`src/rtl/mem_port_arbiter.sv`:
```
// Arbiter sharing one single-ported, fixed-latency memory between the fetch stage (read-only)
// and the memory stage (read/write). Memory stage has fixed priority; each access holds the
// port enabled for WAIT_CYCLES cycles, then spends one DONE cycle before returning to IDLE.
module mem_port_arbiter #(
  parameter int unsigned WORD_WIDTH  = 32,
  parameter int unsigned ADDR_WIDTH  = 32,
  parameter int unsigned WAIT_CYCLES = 3
) (
  input  logic                  clk,
  input  logic                  rst,
  input  logic                  if_req,
  input  logic [ADDR_WIDTH-1:0] if_addr,
  output logic                  if_ready,
  output logic [WORD_WIDTH-1:0] if_rdata,
  input  logic                  mem_req,
  input  logic                  mem_we,
  input  logic [ADDR_WIDTH-1:0] mem_addr,
  input  logic [WORD_WIDTH-1:0] mem_wdata,
  output logic                  mem_ready,
  output logic [WORD_WIDTH-1:0] mem_rdata,
  output logic                  sram_en,
  output logic                  sram_we,
  output logic [ADDR_WIDTH-1:0] sram_addr,
  output logic [WORD_WIDTH-1:0] sram_wdata,
  input  logic [WORD_WIDTH-1:0] sram_rdata,
  output logic                  if_freeze,
  output logic                  mem_freeze,
  output logic                  busy
);

  typedef enum logic [1:0] {StIdle, StAccess, StDone} state_e;
  typedef enum logic [1:0] {OwnNone, OwnIf, OwnMem} owner_e;

  // Counter is 4 bits wide, enough for WAIT_CYCLES up to 15.
  localparam logic [3:0] WaitLoad = 4'(WAIT_CYCLES - 1);

  state_e state_q, state_d;
  owner_e owner_q, owner_d;
  logic [3:0] cnt_q, cnt_d;
  logic grant_mem, grant_if, access_last;

  logic                  en_q, we_q;
  logic [ADDR_WIDTH-1:0] addr_q;
  logic [WORD_WIDTH-1:0] wdata_q;
  logic [WORD_WIDTH-1:0] if_rdata_q, mem_rdata_q;

  // State, owner and wait-counter register.
  always_ff @(posedge clk) begin
    if (!rst) begin
      state_q <= StIdle;
      owner_q <= OwnNone;
      cnt_q   <= '0;
    end else begin
      state_q <= state_d;
      owner_q <= owner_d;
      cnt_q   <= cnt_d;
    end
  end

  // Next-state logic: fixed-priority grant in IDLE, count down in ACCESS, single DONE cycle.
  always_comb begin
    state_d   = state_q;
    owner_d   = owner_q;
    cnt_d     = cnt_q;
    grant_mem = 1'b0;
    grant_if  = 1'b0;
    unique case (state_q)
      StIdle: begin
        if (mem_req) begin
          grant_mem = 1'b1;
          owner_d   = OwnMem;
          cnt_d     = WaitLoad;
          state_d   = StAccess;
        end else if (if_req) begin
          grant_if = 1'b1;
          owner_d  = OwnIf;
          cnt_d    = WaitLoad;
          state_d  = StAccess;
        end
      end
      StAccess: begin
        if (cnt_q == 4'd0) begin
          state_d = StDone;
        end else begin
          cnt_d = cnt_q - 4'd1;
        end
      end
      StDone: begin
        state_d = StIdle;
        owner_d = OwnNone;
      end
      default: begin
        state_d = StIdle;
        owner_d = OwnNone;
      end
    endcase
  end

  assign access_last = (state_q == StAccess) && (cnt_q == 4'd0);

  // Memory port registers and read-data capture; the port is never aborted mid-access.
  always_ff @(posedge clk) begin
    if (!rst) begin
      en_q        <= 1'b0;
      we_q        <= 1'b0;
      addr_q      <= '0;
      wdata_q     <= '0;
      if_rdata_q  <= '0;
      mem_rdata_q <= '0;
    end else if (grant_mem) begin
      en_q    <= 1'b1;
      we_q    <= mem_we;
      addr_q  <= mem_addr;
      wdata_q <= mem_wdata;
    end else if (grant_if) begin
      en_q   <= 1'b1;
      we_q   <= 1'b0;
      addr_q <= if_addr;
    end else if (access_last) begin
      en_q <= 1'b0;
      we_q <= 1'b0;
      // Fetch data is captured even if the request was withdrawn meanwhile.
      if (owner_q == OwnIf) begin
        if_rdata_q <= sram_rdata;
      end else if ((owner_q == OwnMem) && !we_q) begin
        mem_rdata_q <= sram_rdata;
      end
    end
  end

  // Outputs: ready pulses only to a still-requesting owner in DONE; freezes follow.
  always_comb begin
    if_ready   = (state_q == StDone) && (owner_q == OwnIf) && if_req;
    mem_ready  = (state_q == StDone) && (owner_q == OwnMem) && mem_req;
    if_freeze  = if_req & ~if_ready;
    mem_freeze = mem_req & ~mem_ready;
    busy       = (state_q != StIdle);
    sram_en    = en_q;
    sram_we    = we_q;
    sram_addr  = addr_q;
    sram_wdata = wdata_q;
    if_rdata   = if_rdata_q;
    mem_rdata  = mem_rdata_q;
  end

endmodule

```
`config.mk`:
```
export PLATFORM = asap7
export DESIGN_NAME = mem_port_arbiter
export DESIGN_NICKNAME = d
export VERILOG_FILES = /design/src/rtl/mem_port_arbiter.sv
export SDC_FILE = /design/constraint.sdc
export NUM_CORES = 1
export LEC_CHECK = 0
export BUFFER_PORTS_ARGS = -buffer_cell BUFx2_ASAP7_75t_R
export CAP_MARGIN = 20
export CORE_MARGIN = 1
export CORE_UTILIZATION = 40
export CORNER = TC
export CTS_CLUSTER_DIAMETER = 20
export DETAILED_ROUTE_END_ITERATION = 10
export PLACE_DENSITY = 0.68
export RECOVER_POWER = 50
export SYNTH_ARGS = -nofsm -noshare
export SYNTH_HDL_FRONTEND = slang
export SYNTH_SLANG_ARGS = --single-unit
```
`constraint.sdc`:
```
# times in ps, capacitances in fF
create_clock -name clk -period 320 [get_ports clk]
set_input_delay 96 -clock clk [delete_from_list [all_inputs] [get_ports clk]]
set_output_delay 96 -clock clk [all_outputs]
set_load 1 [all_outputs]
```
==> flow_metrics.tcl <==
set metrics [dict create \
    status "complete, but fails checks" \
    violations "negative setup slack" \
    peakVddDrop_uv 4127 \
    p_leak_uw 0.1153 \
    core_sq_um 214.9 \
    wire_per_inst_um 1.966 \
    drv_cap 0 \
    r2r-start "state_q[1]" \
    io_buffers 267 \
    drt_wl_total_mm 2.131 \
    worst_setup_path_end_kind "primary output" \
    clk_path_buf_depth 2 \
    drtIter0Drc 150 \
    setup_ws_ps -26.01 \
    stdcell_area_sq_um 115.9 \
    initial_utilization_pct 40.84 \
    tightestPinTransition_ps 93.51 \
    clkLatencyLatePin_ps 83 \
    avgSynthCellArea_sq_um 0.1257 \
    synth_nets 831 \
    cts_tree "built" \
    chipHeight_um 16.81 \
    mostFrequentLayoutCell "BUFx2" \
    cp.arrival_ps 250 \
    grt_pass1_wl_mm 3.272 \
    worstHoldPathType "in2reg" \
    drive_gt1_share_pct 58.50 \
    tns_ps -83.41 \
    min_from "sram_rdata[26]" \
    total_power_uw 1561 \
    drc_errors 0 \
    synthArstFlopShare_pct 0 \
    grt_util_all_layers_pct 8.971 \
    required_ps 224 \
    final_nets 1096 \
    gp_congestion 0.5641 \
    crit_fanout 5 \
    cts_buffers 17 \
    die-area_sq_um 282.7 \
    rsz0062_at_grt "true" \
    grt_pass1_vias 6565 \
    clock-skew-final_ps 4.741 \
    relSlewSlack_pct 70.78 \
    ys.flop_type "DFFHQNx1" \
    fin_crit_ps 346.0 \
    antennaDiodeCount 0 \
    ys_top_cells_by_area "DFFHQNx1, OA211x2, INVx1" \
    area_growth_pct 32.08 \
    layout.filler_cells 1151 \
    crit_path_start "state_q[0]" \
    row_count 54 \
    ys_ff_latch 138 \
    final_cell_mix "BUFx2, INVx1, DFFHQNx1, OA211x2, AO21x1" \
    synth_top_area_cell "DFFHQNx1" \
    ios 268 \
    cts_root_buf "BUFx4" \
    startpoint_type "flop" \
    dp.final_hpwl_mm 1.512 \
    finalHoldViolations 0 \
    syn_inst 698 \
    report.final.slew_viol_count 0 \
    crit_type "reg2out" \
    netlist_area_sq_um 87.77 \
    clkSinkCount 138 \
    final_util_pct 53.93 \
    path_clk_slew_ps 17 \
    ys_warn_count 1 \
    drt-pass1-iter-count 6 \
    multi_input_area_sq_um 36.90 \
    setup_viol_count_final 4 \
    fin_crit_sh_pct 108.1 \
    cts_max_level 4 \
    seq_area_frac_synth_pct 45.85 \
    die_w_um 16.81 \
    fmax_mhz 2890 \
    grt_overflow 0 \
    ctsHoldBuffers 0 \
    vias 6960 \
    seqCellArea_sq_um 40.26 \
    dpl-instance-area_sq_um 107.9 \
    avgViaCountPerCell 6.421 \
    drtAntennaViolNets 0 \
    yosys.area.top_type_share_pct 45.85 \
    ys_types 33 \
    p_per_area_nw_per_um2 13460 \
    grt_max_degree 66 \
]
[worst max-delay path, cell delays in order (launching register included)]
cell and delay (ps):
DFFHQNx1 58, INVx2 17, OR4x1 48, AND2x2 26, BUFx3 18
[cell usage after synthesis (2+ instances only)]
master and number:
OR4x1 2, OR2x2 63, AND2x2 35, NOR2x1 4, AND5x1 2, OR3x1 2
AND3x1 4, INVx1 140, BUFx6f 8, DFFHQNx1 138, AND4x1 3, AO21x1 66
BUFx3 3, BUFx2 41, OA211x2 130, NAND2x1 40
[where the power goes]
part / total, uW / switching, uW / leakage (uW) / internal [uW]
clock network: 599 / 223 / 0.00929 / 376
logic: 350 / 158 / 0.0752 / 192
registers: 612 / 23.2 / 0.0309 / 589
total: 1560 / 405 / 0.115 / 1160
[final timing paths]
path                    to  slack, ps  cells after the start
min reg2reg       cnt_q[3]         59                      1
max reg2reg    if_rdata[0]          5                      7
max              if_freeze        -26                      4
min          mem_rdata[26]         45                      2
[stage by stage]
step | hold slack (ps) | std cells | setup WS, ps
after global placement | 59.66 | 1038 | 28.23
after floorplan | 55.05 | 698 | 47.43
after CTS | 42.56 | 1082 | -26.27
after detailed placement | 58.54 | 1038 | 27.49
after global routing | 38.24 | 1084 | -34.40
final | 45.13 | 1084 | -26.01
[cell families after synthesis]
| family | count (synthesis) | synth area share (%) |
|---|---|---|
| compound gates | 202 | 24.72 |
| xor+xnor | 1 | 0.1827 |
| buf+inv | 194 | 12.21 |
| flops | 138 | 45.85 |
| simple gates | 163 | 17.04 |
[final cells by class]
class                      instances  area share (%)
sequential                       138           34.73
clock inverter                     8          0.6666
clock buffer                      24           4.716
timing repair buffer             299           19.97
multi-input combinational        366           31.83
inverter                         141           5.370
tap                              108           2.717
[flip-flops by register name (all words and copies together), names as in the netlist]
signal,count
sram_we,1
sram_addr,32
state_q,2
sram_wdata,32
owner_q,2
mem_rdata,32
if_rdata,32
cnt_q,4
sram_en,1
[per-layer routing]
layer,GRT usage [%],up-vias,part of all wire [%],routed length [um]
M3,15.38,458,41,879
M1,-,2813,-,-
M2,19.51,3556,39,823
M7,0,-,0,0
M4,6.508,133,14,308
M5,3.212,0,5.6,120
M6,0,0,0,0
[timing repair]
item,4_1_cts,5_1_grt
setup endpoints to repair,5,37
pin swaps,3,14
setup buffers,12,3
gates resized for setup,12,6
Note: power is estimated with default switching activity, not from simulation.
